==> src/rtl/uart_loader_pkg.sv <==
// Shared types and helpers for the length-prefixed UART stream loader.
// Frame sizing is derived here so RTL and users agree on bit counts.
package uart_loader_pkg;

  typedef enum logic [1:0] {
    PAR_NONE = 2'd0,
    PAR_ODD  = 2'd1,
    PAR_EVEN = 2'd2
  } parity_t;

  typedef enum logic [1:0] {
    IDLE,
    HDR,
    PAY,
    FIN
  } loader_state_t;

  // cpb=1 yields the number of bits in one frame
  function automatic int frame_cycles(
    input int cpb,
    input int par,
    input int stop
  );
    return (9 + ((par != 0) ? 1 : 0) + stop) * cpb;
  endfunction

endpackage

==> src/rtl/uart_tx_frame.sv <==
// UART frame serializer: start, 8 data LSB first, optional parity, stops.
// A load while last is high chains the next frame with no idle gap.
module uart_tx_frame
  import uart_loader_pkg::*;
#(
  parameter int CLKS_PER_BIT = 5,
  parameter int PARITY       = 0,
  parameter int STOP_BITS    = 1
) (
  input  logic       clk,
  input  logic       rst,
  input  logic       load,
  input  logic [7:0] data,
  output logic       txd,
  output logic       idle,
  output logic       last
);

  localparam int NB = frame_cycles(1, PARITY, STOP_BITS);
  localparam int BW = $clog2(NB);
  localparam int CW = $clog2(CLKS_PER_BIT);
  localparam parity_t PAR = parity_t'(PARITY);

  logic          active;
  logic [NB-1:0] shreg;
  logic [NB-1:0] frame;
  logic [BW-1:0] bit_cnt;
  logic [CW-1:0] baud_cnt;
  logic          bit_end;

  always_comb begin
    frame      = '1;
    frame[0]   = 1'b0;
    frame[8:1] = data;
    if (PAR != PAR_NONE)
      frame[9] = (^data) ^ (PAR == PAR_ODD);
  end

  assign bit_end = baud_cnt == CW'(CLKS_PER_BIT - 1);
  assign last    = active && bit_end
                && (bit_cnt == BW'(NB - 1));
  assign idle    = !active;
  // active clears asynchronously, so reset drives the line high at once
  assign txd     = active ? shreg[0] : 1'b1;

  always_ff @(posedge clk or posedge rst) begin
    if (rst) begin
      active   <= 1'b0;
      shreg    <= '1;
      bit_cnt  <= '0;
      baud_cnt <= '0;
    end else if (load && (idle || last)) begin
      active   <= 1'b1;
      shreg    <= frame;
      bit_cnt  <= '0;
      baud_cnt <= '0;
    end else if (active) begin
      if (bit_end) begin
        baud_cnt <= '0;
        if (last) begin
          active <= 1'b0;
        end else begin
          bit_cnt <= bit_cnt + BW'(1);
          shreg   <= {1'b1, shreg[NB-1:1]};
        end
      end else begin
        baud_cnt <= baud_cnt + CW'(1);
      end
    end
  end

endmodule

==> src/rtl/uart_stream_loader_tx.sv <==
// Sends a little-endian length header then that many bytes from a FIFO.
// Payload may be pre-loaded while idle; leftovers stay for the next run.
module uart_stream_loader_tx
  import uart_loader_pkg::*;
#(
  parameter int CLKS_PER_BIT = 5,
  parameter int PARITY       = 0,
  parameter int STOP_BITS    = 1,
  parameter int LEN_BYTES    = 4,
  parameter int FIFO_DEPTH   = 16
) (
  input  logic                   clk,
  input  logic                   rst,
  input  logic                   start,
  input  logic [8*LEN_BYTES-1:0] length,
  input  logic [7:0]             in_data,
  input  logic                   in_valid,
  output logic                   in_ready,
  output logic                   txd,
  output logic                   busy,
  output logic                   done,
  output logic [8*LEN_BYTES-1:0] sent_count
);

  localparam int LW = 8 * LEN_BYTES;
  localparam int AW = $clog2(FIFO_DEPTH);

  logic [7:0]  mem [FIFO_DEPTH];
  logic [AW:0] wr_ptr, rd_ptr;
  logic        full, empty, push, pop;

  assign empty    = wr_ptr == rd_ptr;
  assign full     = (wr_ptr[AW] != rd_ptr[AW])
                 && (wr_ptr[AW-1:0] == rd_ptr[AW-1:0]);
  assign in_ready = !full;
  assign push     = in_valid && !full;

  always_ff @(posedge clk or posedge rst) begin
    if (rst) begin
      wr_ptr <= '0;
      rd_ptr <= '0;
    end else begin
      if (push) wr_ptr <= wr_ptr + (AW+1)'(1);
      if (pop)  rd_ptr <= rd_ptr + (AW+1)'(1);
    end
  end

  always_ff @(posedge clk) begin
    if (push) mem[wr_ptr[AW-1:0]] <= in_data;
  end

  loader_state_t state, state_n;
  logic [LW-1:0] len_q, len_n, cnt_n, cnt_inc;
  logic [2:0]    hdr_idx, hdr_n;
  logic          ser_load, ser_idle, ser_last;
  logic [7:0]    ser_data;

  uart_tx_frame #(
    .CLKS_PER_BIT (CLKS_PER_BIT),
    .PARITY       (PARITY),
    .STOP_BITS    (STOP_BITS)
  ) u_frame (
    .clk  (clk),
    .rst  (rst),
    .load (ser_load),
    .data (ser_data),
    .txd  (txd),
    .idle (ser_idle),
    .last (ser_last)
  );

  assign cnt_inc = sent_count + LW'(1);
  assign busy    = (state == HDR) || (state == PAY);
  assign done    = state == FIN;

  always_ff @(posedge clk or posedge rst) begin
    if (rst) begin
      state      <= IDLE;
      len_q      <= '0;
      sent_count <= '0;
      hdr_idx    <= '0;
    end else begin
      state      <= state_n;
      len_q      <= len_n;
      sent_count <= cnt_n;
      hdr_idx    <= hdr_n;
    end
  end

  always_comb begin
    state_n  = state;
    len_n    = len_q;
    cnt_n    = sent_count;
    hdr_n    = hdr_idx;
    ser_load = 1'b0;
    ser_data = mem[rd_ptr[AW-1:0]];
    pop      = 1'b0;
    unique case (state)
      IDLE: begin
        if (start) begin
          len_n    = length;
          cnt_n    = '0;
          hdr_n    = 3'd1;
          ser_load = 1'b1;
          ser_data = length[7:0];
          state_n  = HDR;
        end
      end
      HDR: begin
        if (ser_last) begin
          if (hdr_idx != 3'(LEN_BYTES)) begin
            ser_load = 1'b1;
            ser_data = 8'(len_q >> {hdr_idx, 3'b000});
            hdr_n    = hdr_idx + 3'd1;
          end else if (len_q == '0) begin
            state_n = FIN;
          end else begin
            state_n  = PAY;
            ser_load = !empty;
            pop      = !empty;
          end
        end
      end
      PAY: begin
        if (ser_last) begin
          cnt_n = cnt_inc;
          if (cnt_inc == len_q) begin
            state_n = FIN;
          end else begin
            ser_load = !empty;
            pop      = !empty;
          end
        end else if (ser_idle) begin
          ser_load = !empty;
          pop      = !empty;
        end
      end
      FIN: state_n = IDLE;
      default: state_n = IDLE;
    endcase
  end

endmodule

==> config.mk <==
export PLATFORM = asap7
export DESIGN_NAME = uart_stream_loader_tx
export DESIGN_NICKNAME = d
export VERILOG_FILES = /design/src/rtl/uart_loader_pkg.sv /design/src/rtl/uart_tx_frame.sv /design/src/rtl/uart_stream_loader_tx.sv
export SDC_FILE = /design/constraint.sdc
export NUM_CORES = 1
export LEC_CHECK = 0
export ABC_AREA = 1
export BUFFER_PORTS_ARGS = -buffer_cell BUFx4_ASAP7_75t_R
export CAP_MARGIN = 0
export CORE_ASPECT_RATIO = 1.5
export CORE_MARGIN = 1
export CORE_UTILIZATION = 50
export CORNER = TC
export DETAILED_ROUTE_END_ITERATION = 6
export PLACE_DENSITY_LB_ADDON = 0.25
export SYNTH_ARGS = -nofsm -noshare
export SYNTH_HDL_FRONTEND = slang
export SYNTH_SLANG_ARGS = --single-unit
==> constraint.sdc <==
# times in ps, capacitances in fF
create_clock -name clk -period 460 [get_ports clk]
set_input_delay 92 -clock clk [delete_from_list [all_inputs] [get_ports clk]]
set_output_delay 92 -clock clk [all_outputs]
set_load 10 [all_outputs]
[After elaboration in Yosys (flattened, before gate mapping)]
Memories as Yosys holds them, arrays and structs flattened.
Cells that the tools add are included.
Operators by class
  equal/unequal tests: 17
  shift operators: 1
  $add $sub $neg: 6
  reduce and logical (&&, ||, !) cells: 21
  mux-type cells: 47
Operator list (number)
  $mux 32: 2
  $pmux 32 s2: 1
  $mux 10: 4
  $add 32x1->32 const B: 1
  $eq 32x32->1: 1
  $logic_not 32->1: 1
  $shr 32x6->8: 1
  $mux 8: 3
  $mux 3: 6
  $mux 1: 17
  $mux 4: 4
  $pmux 8 s2: 1
  $add 5x1->5 const B: 2
  $mux 2: 5
  $ne 2x1->1 const B: 4
  $pmux 2 s4: 1
  $reduce_bool 2->1: 4
  $add 3x1->3 const B: 2
  $ne 2x2->1 const B: 3
  $pmux 3 s2: 1
  $reduce_and 3->1: 2
  $eq 5x5->1: 1
  $logic_and 1x1->1: 5
  $reduce_and 5->1: 1
  other kinds (15): 19
Storage, ports and cells
  flip-flop bits (word level): 97
  input port bits: 44
  logic and storage cells: 103
  bits in writable memories: 128
  output and inout port bits: 36
  memories kept: 1
Memory list
  mem: words 16, bits a word 8, read ports 1, clocked after memory_dff 0, write ports 1, RTL line uart_stream_loader_tx.sv:28  | logic [7:0] mem [FIFO_DEPTH];

[Depth between registers and ports, before layout]
Gate-level depths: netlist of run 1.
  word-level depth: 9
  mapped depth: 20
  depth with buffers taken out: 19

[Cells and area by module]
From an unflattened synthesis of run 1, not the netlist that was laid out.
Second synthesis, totals
  cells, all modules: 1465
  area, all modules: 187.995 µm²
By module, submodules not included
  uart_stream_loader_tx: cells an instance 1348, area each 171.971 µm², seq. area each 67.272 µm², instances 1
  uart_tx_frame: cells an instance 117, area each 16.023 µm², seq. area each 6.444 µm², instances 1

[Worst setup path after synthesis of run 1]
No wires, ideal clock.
  kind: flip-flop to flip-flop
  start point: register sent_count[2]
  end point: register u_frame.shreg[1]
  clock period less this slack: 473.8 ps
  stages on the path, launching flop included: 19
  path buffers: 2
  data required time: 439.3 ps
  library setup time: 20.7 ps
  setup slack: -13.8 ps
  data arrival time: 453.1 ps
  cell sequence: DFFASRHQNx1 > NOR2x1 > NAND2x2 > NOR2x2 > BUFx6f > AOI21x1 > NOR2x1 > XOR2x2 > NOR2x1 > NAND2x1 > NOR2x1 > NAND2x1 > NOR2x1 > NAND2x1 > OAI21x1 > AOI21x1 > BUFx6f > AOI21x1 > NAND2x2
On the way
  longest elaborated chain between the ends: 8
  elaborated cells between the ends (all ways): 11
  those cells by class: add/sub (1); eq/ne (2); mux (4); reduce/logical (4)
RTL lines
  from (decl): RTL line uart_stream_loader_tx.sv:22  | output logic [8*LEN_BYTES-1:0] sent_count
  from (signal assigned): RTL line uart_stream_loader_tx.sv:85  | sent_count <= cnt_n;
  $add 32x1->32 *: RTL line uart_stream_loader_tx.sv:72  | assign cnt_inc = sent_count + LW'(1);
  $eq 32x32->1 *: RTL line uart_stream_loader_tx.sv:127  | if (cnt_inc == len_q) begin
  $mux 1 *: RTL line uart_stream_loader_tx.sv:127
  $mux 1 *: RTL line uart_stream_loader_tx.sv:125  | if (ser_last) begin
  $pmux 1 s3 *: RTL line uart_stream_loader_tx.sv:98  | unique case (state)
  $logic_and 1x1->1 *: RTL line uart_tx_frame.sv:52  | end else if (load && (idle || last)) begin
  $ne 2x2->1 (no line) or $reduce_bool 2->1 (tied branches)
  $reduce_and 3->1 (no line)
  to (signal assigned): RTL line uart_tx_frame.sv:54  | shreg <= frame;
  to (signal assigned): RTL line uart_tx_frame.sv:64  | shreg <= {1'b1, shreg[NB-1:1]};
  to (decl): RTL line uart_tx_frame.sv:25  | logic [NB-1:0] shreg;
Every way passes the cells marked *; elsewhere a longest branch is shown, timed or not.
A chain may end at the register's enable or synchronous reset.

[Worst setup path after layout of run 1]
  start point: register sent_count[19]
  end point: register u_frame.shreg[3]
The elaborated chain is that of the path after synthesis.

==> out/metrics.cfg, run 1 <==
[outcome]
status = complete, but fails checks
violations = negative setup slack

[timing]
skew_ps = 8.21
timing.final.crit_share = 1.03
worst_pin_slew_ps = 161
period_needed_ps = 475
setup_slack_ps = -15.4
relSlewSlack = 0.498
finalSetupViolations = 16
finalMaxSlewViolations = 0
rsz0062_at_grt = true
finalHoldViolations = 0
max_freq_ghz = 2.10

[cells_and_area]
final_nets = 1791
drive_above_1_share = 0.201
fin_cells = 1932
final_cell_mix = NOR2x1 (284), AO21x1 (262), INVx1 (153), DFFHQNx1 (128), BUFx3 (108)
areaGrowthSynthToFinish_pct = 13.5
final_common_cell = NOR2x1
n_antenna_cell = 0

[clocking]
clk_path_buf_depth = 3
cts_sinks = 224
cts_hold_buf = 0
cts_tree = done
cts-root-buf = BUFx8
numCtsBuffers = 13
h-tree-depth = 1
clk_latency_ps = 84
clk_pin_slew_ps = 20

[floorplanning]
fp.dieW_um = 18.2
start_util = 0.507
num_rows = 89
dieHeight_um = 26.3
io_pins = 80
core_area_um2 = 387
die_area_um2 = 477

[pwr]
peakVddDrop_mv = 4.83
p_leak_nw = 180
powerDensity_mw_per_mm2 = 12500
power.total_mw = 2.79

[route]
dr.pass1.iters = 4
ant_nets = 0
wirelength_um = 4630
drc = 0
vias = 14001
vias_per_cell = 7.25
drt-initial-drc-count = 274
wire_per_inst_um = 2.40

[job]
drv_cap = 0

[logic_synthesis]
synth_xor_xnor_area_share = 0.0313
synthTopCellsByArea = DFFHQNx1 (19%), DFFASRHQNx1 (19%), NOR2x1 (13%)
synthDominantCellAreaShare = 0.190
synth-seq-cells = 224
synth_largest_area_cell = DFFHQNx1
synth_cell_types = 38
synth_adder_area_share = 0
yosysSeqAreaShare = 0.376
syn_avg_cell_area_um2 = 0.127
yosys.area_share.simple = 0.273
synth_compound_area_frac = 0.245
syn_area_um2 = 196
synthFlopType = DFFHQNx1
async_flop_share = 0.429
syn_inst = 1539
synth_comb_area_leader = simple AND/OR/NAND/NOR gates
yosys_warnings = 1

[grt]
grt_pass1_wl_um = 6990
grt_max_degree = 74
grt_usage = 0.115
grt.overflow.total = 0
grt_pass1_vias = 12911

[placement]
io_buffer_count = 79
hpwl_um = 3560
gp_congestion = 0.616
dp_cells = 1903

[worst_setup_path]
r2r_start = sent_count[19]
crit_path_frequent_cell = NOR2x1
worstPathArrival_ps = 537
critPathRequiredTime_ps = 521
rrSetupSlack_ps = -15
start_kind = flop
crit_path_end_kind = flop
cpMaxStageDelayCell = DFFASRHQNx1
path_max_fanout = 10
crit_path_max_incr_delay_ps = 73
critPathKind = flop to flop
crit_chain = NOR2x1, NAND2x1, NOR2x1, NAND2x1, NOR2x1, INVx1, NAND2x1, NOR2x1, NOR2x1, NAND2x1, NOR2x1, NAND2x1, NOR2x1, NAND2x1, OAI21x1, AOI21x1, BUFx6f, AOI21x1, NAND2x2
rr_worst_depth = 19
rr_endpoint = u_frame.shreg[3]
cp_num_buf_inv = 2
cp_top_family = simple AND/OR/NAND/NOR gates

[min_path]
worstHoldPathType = input pin to asynchronous set/reset pin

report_power, final:
group | total (mW) | internal [mW] | leakage (nW) | switching, mW
Combinational | 1.20 | 0.597 | 126 | 0.599
Clock | 0.446 | 0.237 | 8.28 | 0.209
Sequential | 1.15 | 0.929 | 45.2 | 0.219
how the worst max path moves through the flow:
| stage | from | end | slack, ps | depth (start not counted) |
|---|---|---|---|---|
| after floorplan | sent_count[2] | u_frame.shreg[1] | -6 | 18 |
| after global placement | sent_count[3] | u_frame.shreg[2] | -6 | 18 |
| after detailed placement | sent_count[3] | u_frame.bit_cnt[3] | -11 | 17 |
| after CTS | sent_count[6] | u_frame.shreg[3] | -8 | 15 |
| after global routing | sent_count[6] | u_frame.shreg[3] | -33 | 19 |
| final | sent_count[19] | u_frame.shreg[3] | -15 | 19 |
worst reg2reg max path, stage by stage, from the launching register on:
cell and delay [ps]:
DFFASRHQNx1 73, NOR2x1 24, NAND2x1 22, NOR2x1 30, NAND2x1 31, NOR2x1 19, INVx1 16, NAND2x1 12
NOR2x1 17, NOR2x1 14, NAND2x1 18, NOR2x1 14, NAND2x1 14, NOR2x1 14, NAND2x1 23, OAI21x1 30
AOI21x1 21, BUFx6f 27, AOI21x1 18, NAND2x2 15
synth_stat cells (all sizes together) (9+ instances only):
| library cell | count |
|---|---|
| NOR2 | 297 |
| OA211 | 12 |
| DFFASRHQN | 96 |
| DFFHQN | 128 |
| AND2 | 23 |
| OAI21 | 47 |
| AO21 | 262 |
| NAND2 | 117 |
| NAND3 | 27 |
| AO221 | 23 |
| XNOR2 | 11 |
| AOI21 | 62 |
| OR3 | 21 |
| AO32 | 18 |
| XOR2 | 27 |
| OA21 | 17 |
| AO22 | 14 |
| INV | 159 |
| AND4 | 9 |
| BUF | 97 |
| NOR3 | 9 |
| AND3 | 44 |
flip-flops by register name, indices dropped and copies added (netlist names):
| name | cells |
|---|---|
| rd_ptr | 5 |
| u_frame.bit_cnt | 4 |
| u_frame.shreg | 9 |
| state | 2 |
| len_q | 32 |
| wr_ptr | 5 |
| sent_count | 32 |
| hdr_idx | 3 |
| u_frame.active | 1 |
| mem | 128 |
| u_frame.baud_cnt | 3 |
metal layers:
| metal | up-vias | routed length, um | global-route usage |
|---|---|---|---|
| M1 | 5405 | - | - |
| M4 | 99 | 308 | 0.0137 |
| M7 | - | 0 | 0 |
| M2 | 7826 | 1490 | 0.231 |
| M5 | 0 | 142 | 0.0268 |
| M6 | 0 | 0 | 0 |
| M3 | 671 | 2680 | 0.279 |
per-stage QoR:
stage	worst slack (ps)	setup TNS [ps]	instance area [um2]	hold WS, ps	utilization
global route	-32.8	-499	223	26.3	0.576
global placement	-6.23	-57.0	216	60.7	0.559
finish	-15.4	-144	223	28.9	0.576
detailed placement	-10.5	-102	216	60.5	0.559
CTS	-8.18	-64.5	222	27.9	0.575
floorplan	-5.98	-44.3	201	58.2	-
layout make-up:
cell class	instances	area (um2)
Tie cell	96	4.20
Sequential cell	224	73.7
Timing Repair Buffer	195	18.7
Clock inverter	3	0.583
Fill cell	2102	164
Tap cell	178	5.19
Inverter	159	7.09
Clock buffer	19	5.04
Multi-Input combinational cell	1058	108
cell families (layout without fill, tap and decap cells):
family,count (synthesis),count (layout)
and+or+nand+nor,555,555
DFF,224,224
other,1,96
buffers and inverters,256,376
xor gates and xnor gates,38,38
AOI/OAI and AO/OA,465,465
repair_timing:
action	in CTS	in global routing
endpoints found under the setup margin	14	22
pin swaps	7	6
setup buffers	4	3
hold endpoints to repair	0	0
resized for setup	1	1
Power figures use the tool's default switching activity.
==> run 2, diff against run 1 <==
--- a/config.mk
+++ b/config.mk
@@ -14,6 +14,8 @@
 export CORNER = TC
 export DETAILED_ROUTE_END_ITERATION = 6
 export PLACE_DENSITY_LB_ADDON = 0.25
+export RECOVER_POWER = 50
+export SKIP_LAST_GASP = 1
 export SYNTH_ARGS = -nofsm -noshare
 export SYNTH_HDL_FRONTEND = slang
 export SYNTH_SLANG_ARGS = --single-unit
==> run 2 against run 1 <==
The flow still finishes with violations (negative setup slack). Critical path depth stayed put. Worst setup slack worse by 0.37 ps. Sequential power hardly changed. Via count is 0.24% higher. Critical path type unchanged. Critical endpoint unchanged. Largest cell class unchanged.
==> out/metrics.cfg, run 2 (synthesized netlist as in run 1, its figures left out) <==
[outcome]
status = complete, but fails checks  ; unchanged
violations = negative setup slack  ; unchanged

[worst_setup_path]
critPathKind = flop to flop  ; unchanged
start_kind = flop  ; unchanged
r2r_start = sent_count[19]  ; unchanged
crit_path_frequent_cell = NOR2x1  ; unchanged
rr_endpoint = u_frame.shreg[3]  ; unchanged
rrSetupSlack_ps = -16  ; was -15 ps
critPathRequiredTime_ps = 521  ; about the same
cp_top_family = simple AND/OR/NAND/NOR gates  ; unchanged
cp_num_buf_inv = 2  ; unchanged
crit_path_max_incr_delay_ps = 73  ; about the same
cpMaxStageDelayCell = DFFASRHQNx1  ; unchanged
path_max_fanout = 10  ; unchanged
crit_chain = NOR2x1, NAND2x1, NOR2x1, NAND2x1, NOR2x1, INVx1, NAND2x1, NOR2x1, NOR2x1, NAND2x1, NOR2x1, NAND2x1, NOR2x1, NAND2x1, OAI21x1, AOI21x1, BUFx6f, AOI21x1, NAND2x2  ; unchanged
worstPathArrival_ps = 537  ; about the same
crit_path_end_kind = flop  ; unchanged
rr_worst_depth = 19  ; unchanged

[cells_and_area]
drive_above_1_share = 0.200  ; was 0.201
multi_input_area_um2 = 108  ; unchanged
fill_cells = 2109  ; was 2102
final_nets = 1791  ; unchanged
n_antenna_cell = 0  ; unchanged
fin_area_um2 = 222  ; was 223 um2
regArea_um2 = 73.7  ; unchanged
final_cell_mix = NOR2x1 (284), AO21x1 (262), INVx1 (154), DFFHQNx1 (128), BUFx3 (107)  ; was NOR2x1 (284), AO21x1 (262), INVx1 (153), DFFHQNx1 (128), BUFx3 (108)
largest_reg_flops = 128  ; unchanged
areaGrowthSynthToFinish_pct = 13.3  ; was 13.5%
final_common_cell = NOR2x1  ; unchanged

[route]
wire_per_inst_um = 2.40  ; about the same
vias_per_cell = 7.26  ; was 7.25
drc = 0  ; unchanged
vias = 14034  ; about the same
ant_nets = 0  ; unchanged
drt-initial-drc-count = 252  ; was 274
dr.pass1.iters = 4  ; unchanged
wirelength_um = 4630  ; about the same

[timing]
max_freq_ghz = 2.10  ; about the same
timing.final.crit_share = 1.03  ; about the same
relSlewSlack = 0.223  ; was 0.498
rsz0062_at_grt = true  ; unchanged
skew_ps = 8.07  ; was 8.21 ps
finalSetupViolations = 16  ; unchanged
hold_ws_ps = 34.0  ; was 28.9 ps
setup_slack_ps = -15.8  ; was -15.4 ps
finalHoldViolations = 0  ; unchanged
worst_pin_slew_ps = 249  ; was 161 ps
finalMaxSlewViolations = 0  ; unchanged
finalSetupTns_ps = -149  ; was -144 ps
period_needed_ps = 476  ; was 475 ps

[placement]
io_buffer_count = 79  ; unchanged
gp_congestion = 0.616  ; unchanged
hpwl_um = 3560  ; unchanged
dpl_cell_area_um2 = 216  ; unchanged

[pwr]
powerDensity_mw_per_mm2 = 12600  ; was 12500 mW/mm2
peakVddDrop_mv = 4.82  ; was 4.83 mV
p_switching_mw = 1.03  ; about the same
p_leak_nw = 179  ; was 180 nW
clkPwrFrac = 0.160  ; about the same
p_int_mw = 1.76  ; about the same
power_frac_comb = 0.429  ; about the same
switching_share = 0.368  ; about the same
seqPwrFrac = 0.411  ; about the same

[floorplanning]
die_area_um2 = 477  ; unchanged
num_rows = 89  ; unchanged
dieHeight_um = 26.3  ; unchanged
io_pins = 80  ; unchanged
fp.dieW_um = 18.2  ; unchanged
start_util = 0.507  ; unchanged
core_area_um2 = 387  ; unchanged

[clocking]
clk_latency_ps = 84  ; about the same
cts_tree = done  ; unchanged
h-tree-depth = 1  ; unchanged
cts_hold_buf = 0  ; unchanged
clk_pin_slew_ps = 20  ; about the same
clk_path_buf_depth = 3  ; unchanged
numCtsBuffers = 13  ; unchanged
cts_sinks = 224  ; unchanged
cts-root-buf = BUFx8  ; unchanged

[min_path]
holdPathStages = 2
worstHoldPathType = input pin to flop  ; was input pin to asynchronous set/reset pin
whs_endpoint = len_q[22]
worstHoldStart = length[22]

[grt]
grt_usage = 0.115  ; unchanged
grt_pass1_wl_um = 6990  ; unchanged
grt_max_degree = 74  ; unchanged
grt_pass1_vias = 12911  ; unchanged
grt.overflow.total = 0  ; unchanged

[job]
drv_cap = 0  ; unchanged

-- run 2: metal layers --
layer	GRT usage	part of all wire	vias to the layer above	routed length, um
M1	-	-	5405	-
M2	0.231	0.32	7849	1500
M3	0.279	0.58	680	2680
M4	0.0137	0.066	100	306
M5	0.0268	0.032	0	147
M6	0	0	0	0
M7	0	0	-	0
-- run 2: stage by stage --
| stage | util | std cells | setup slack (ps) | power [mW] |
|---|---|---|---|---|
| final | 0.575 | 1932 | -15.8 | 2.79 |
| after global placement | 0.559 | 1903 | -6.23 | 2.34 |
| after detailed placement | 0.559 | 1903 | -10.5 | 2.35 |
| after global routing | 0.575 | 1932 | -32.8 | 2.88 |
| after floorplan | - | 1634 | -5.98 | 2.19 |
| after CTS | 0.575 | 1929 | -8.18 | 2.79 |
-- run 2: final cells by class --
class                   count  area share
multi-input cells        1058       0.486
flip-flops and latches    224       0.332
repair buffers            195      0.0826
inverters                 159      0.0318
well taps                 178      0.0234
clock buffers              19      0.0227
tie cells                  96      0.0189
clock inverters             3     0.00262
-- run 2: power by group through the flow --
stage	combinational, mW	clock (mW)	sequential [mW]
3_3_place_gp	1.18	0	1.16
3_5_place_dp	1.19	0	1.16
4_1_cts	1.19	0.449	1.15
5_1_grt	1.25	0.463	1.16
2_1_floorplan	1.08	0	1.11
6_report	1.20	0.446	1.15
-- run 2: worst register-to-register path: stages, from the launching register on --
cell	delay [ps]
DFFASRHQNx1	73
NOR2x1	24
NAND2x1	23
NOR2x1	30
NAND2x1	31
NOR2x1	19
INVx1	16
NAND2x1	12
NOR2x1	17
NOR2x1	15
NAND2x1	18
NOR2x1	14
NAND2x1	14
NOR2x1	14
NAND2x1	23
OAI21x1	30
AOI21x1	21
BUFx6f	27
AOI21x1	18
NAND2x2	15
-- run 2: how the worst max path moves through the flow --
stage	slack, ps	from	endpoint	cells past startpoint
after floorplan	-6	sent_count[2]	u_frame.shreg[1]	18
final	-16	sent_count[19]	u_frame.shreg[3]	19
after detailed placement	-11	sent_count[3]	u_frame.bit_cnt[3]	17
after global routing	-33	sent_count[6]	u_frame.shreg[3]	19
after CTS	-8	sent_count[6]	u_frame.shreg[3]	15
after global placement	-6	sent_count[3]	u_frame.shreg[2]	18
-- run 2: timing repair --
item                                    CTS  global route
hold endpoints to repair                  0             0
setup buffers                             4             3
pin swaps                                 7             6
endpoints found under the setup margin   14            22
resized for setup                         1             1
cloned                                    0             0
==> run 3, diff against run 2 <==
--- a/config.mk
+++ b/config.mk
@@ -19,3 +19,4 @@
 export SYNTH_ARGS = -nofsm -noshare
 export SYNTH_HDL_FRONTEND = slang
 export SYNTH_SLANG_ARGS = --single-unit
+export TNS_END_PERCENT = 20
==> run 3 against run 2 <==
The flow finishes with violations (max-capacitance violations, max-slew violations, negative setup slack). Global-route usage shrank 0.19 points. First-iteration DRC count grew 23%. Non-clock buffer count grew 7. Sequential power is essentially flat. Register-to-register slack gained 2 ps. Die area is the same. Sequential share of layout area grew 0.063 points. Maximum frequency grew 0.39%. Critical endpoint is now u_frame.shreg[2].
==> out/metrics.cfg, run 3 (synthesized netlist as in run 1, its figures left out) <==
[outcome]
status = complete, but fails checks  ; unchanged
violations = max-capacitance violations, max-slew violations, negative setup slack  ; was negative setup slack

[cells_and_area]
drive_above_1_share = 0.203  ; was 0.200
fill_cells = 2074  ; was 2109
final_nets = 1799  ; was 1791
fin_cells = 1940  ; was 1932
areaGrowthSynthToFinish_pct = 13.1  ; was 13.3%
final_cell_mix = NOR2x1 (285), AO21x1 (262), INVx1 (154), DFFHQNx1 (128), BUFx3 (105)  ; was NOR2x1 (284), AO21x1 (262), INVx1 (154), DFFHQNx1 (128), BUFx3 (107)
finish.utilization = 0.574  ; was 0.575
multi_input_area_um2 = 108  ; about the same
largest_reg_flops = 128  ; unchanged
final_common_cell = NOR2x1  ; unchanged
fin_area_um2 = 222  ; about the same
n_antenna_cell = 0  ; unchanged
regArea_um2 = 73.7  ; unchanged

[route]
wl_m2_um = 1490  ; was 1500 um
vias = 14076  ; was 14.0k
vias_per_cell = 7.26  ; about the same
ant_nets = 0  ; unchanged
wirelength_um = 4580  ; was 4630 um
drt-initial-drc-count = 309  ; was 252
wire_per_inst_um = 2.36  ; was 2.40 um
drc = 0  ; unchanged
dr.pass1.iters = 4  ; unchanged
dr_wl_m4_um = 311  ; was 306 um
wl_m3_um = 2670  ; was 2680 um

[timing]
worst_pin_slew_ps = 511  ; was 249 ps
setup_slack_ps = -13.9  ; was -15.8 ps
period_needed_ps = 474  ; was 476 ps
relSlewSlack = -0.597  ; was 0.223
finalSetupViolations = 19  ; was 16
skew_ps = 9.90  ; was 8.07 ps
rsz0062_at_grt = true  ; unchanged
timing.final.crit_share = 1.03  ; about the same
max_freq_ghz = 2.11  ; was 2.10 GHz
finalMaxSlewViolations = 50  ; was 0
finalHoldViolations = 0  ; unchanged

[job]
drv_cap = 1  ; was 0

[worst_setup_path]
r2r_start = sent_count[3]  ; was sent_count[19]
crit_path_start = sent_count[3]  ; was sent_count[19]
path_max_fanout = 9  ; was 10
rr_worst_depth = 20  ; was 19
rr_endpoint = u_frame.shreg[2]  ; was u_frame.shreg[3]
crit_path_end_kind = flop  ; unchanged
rrSetupSlack_ps = -14  ; was -16 ps
critPathRequiredTime_ps = 522  ; was 521 ps
start_kind = flop  ; unchanged
worstPathArrival_ps = 536  ; was 537 ps
critPathKind = flop to flop  ; unchanged

[clocking]
h-tree-depth = 1  ; unchanged
cts_tree = done  ; unchanged
numCtsBuffers = 13  ; unchanged
clk_path_buf_depth = 3  ; unchanged
clk_pin_slew_ps = 21  ; was 20 ps
clk_latency_ps = 85  ; was 84 ps
cts-root-buf = BUFx8  ; unchanged
cts_sinks = 224  ; unchanged

[placement]
dpl_cell_area_um2 = 216  ; about the same
place_ws_ps = -19.8  ; was -10.5 ps
io_buffer_count = 79  ; unchanged
hpwl_um = 3540  ; was 3560 um
dp_cells = 1908  ; was 1903
gp_congestion = 0.596  ; was 0.616

[floorplanning]
die_area_um2 = 477  ; unchanged
io_pins = 80  ; unchanged
fp.dieW_um = 18.2  ; unchanged
core_area_um2 = 387  ; unchanged
dieHeight_um = 26.3  ; unchanged
num_rows = 89  ; unchanged
start_util = 0.507  ; unchanged

[min_path]
whs_endpoint = len_q[21]  ; was len_q[22]
worstHoldStart = length[21]  ; was length[22]
worstHoldPathType = input pin to flop  ; unchanged
holdPathStages = 2  ; unchanged

[grt]
grt_max_degree = 74  ; unchanged
grt_pass1_wl_um = 6920  ; was 6990 um
grt_pass1_vias = 12849  ; was 12.9k
grt_usage = 0.114  ; was 0.115
grt.overflow.total = 0  ; unchanged

[pwr]
peakVddDrop_mv = 5.13  ; was 4.82 mV
p_leak_nw = 177  ; was 179 nW
powerDensity_mw_per_mm2 = 12500  ; was 12600 mW/mm2

## run 3: cell types whose count changed in the layout (fill, tap and decap cells not counted), sizes merged
cell,before,now
NOR2,297,298
BUF,214,219
INV,161,164
CKINVDC,1,0
## run 3: final cells by class
| type | instances | share of cell area |
|---|---|---|
| timing repair buffer | 202 | 0.0828 |
| clock buffer | 17 | 0.0210 |
| clock inverter | 5 | 0.00210 |
| tie | 96 | 0.0189 |
| inverter | 159 | 0.0318 |
| tap | 178 | 0.0234 |
| multi-input combinational | 1059 | 0.488 |
| sequential | 224 | 0.332 |
## run 3: critical path: stages (launching register included)
cell and delay (ps):
DFFASRHQNx1 71, BUFx3 26, NOR2x1 10, NAND2x1 22
NOR2x2 30, NAND2x2 25, NOR2x1 19, INVx1 16
NAND2x1 12, NOR2x1 16, NOR2x1 14, NAND2x1 20
NOR2x1 14, NAND2x1 14, NOR2x1 13, NAND2x1 24
OAI21x1 26, AOI21x1 18, BUFx6f 26, AOI21x1 16
NAND2x2 14
## run 3: how the worst max path moves through the flow
stage | end | slack (ps)
2_1_floorplan | u_frame.shreg[1] | -6
3_3_place_gp | u_frame.shreg[0] | -17
3_5_place_dp | u_frame.shreg[0] | -20
4_1_cts | u_frame.shreg[0] | -8
5_1_grt | u_frame.shreg[6] | -27
6_report | u_frame.shreg[2] | -14
## run 3: power by group
group	internal, mW	total, mW	leakage (nW)	switching (mW)
logic	0.594	1.19	124	0.594
registers	0.928	1.15	45.2	0.221
clock network	0.220	0.426	7.79	0.206
total	1.74	2.76	177	1.02
## run 3: timing repair
item                                    in CTS  in global routing
pin swaps                                   11                  7
setup buffers                                5                  4
endpoints found under the setup margin      21                 22
resized for setup                            3                  2
cloned                                       0                  1
hold buffers                                 0                  0
## run 3: per-layer routing
| layer | track usage | vias up | part of all wire |
|---|---|---|---|
| M1 | - | 5421 | - |
| M7 | 0 | - | 0 |
| M2 | 0.230 | 7848 | 0.33 |
| M6 | 0 | 0 | 0 |
| M5 | 0.0216 | 0 | 0.024 |
| M4 | 0.0134 | 72 | 0.068 |
| M3 | 0.276 | 735 | 0.58 |
## run 3: metrics by stage
step | hold WS, ps | total power [mW] | TNS, ps
4_1_cts | 33.5 | 2.76 | -83.5
3_3_place_gp | 60.5 | 2.33 | -90.0
2_1_floorplan | 58.2 | 2.19 | -43.3
3_5_place_dp | 60.7 | 2.35 | -146
5_1_grt | 31.9 | 2.85 | -436
6_report | 34.3 | 2.76 | -146
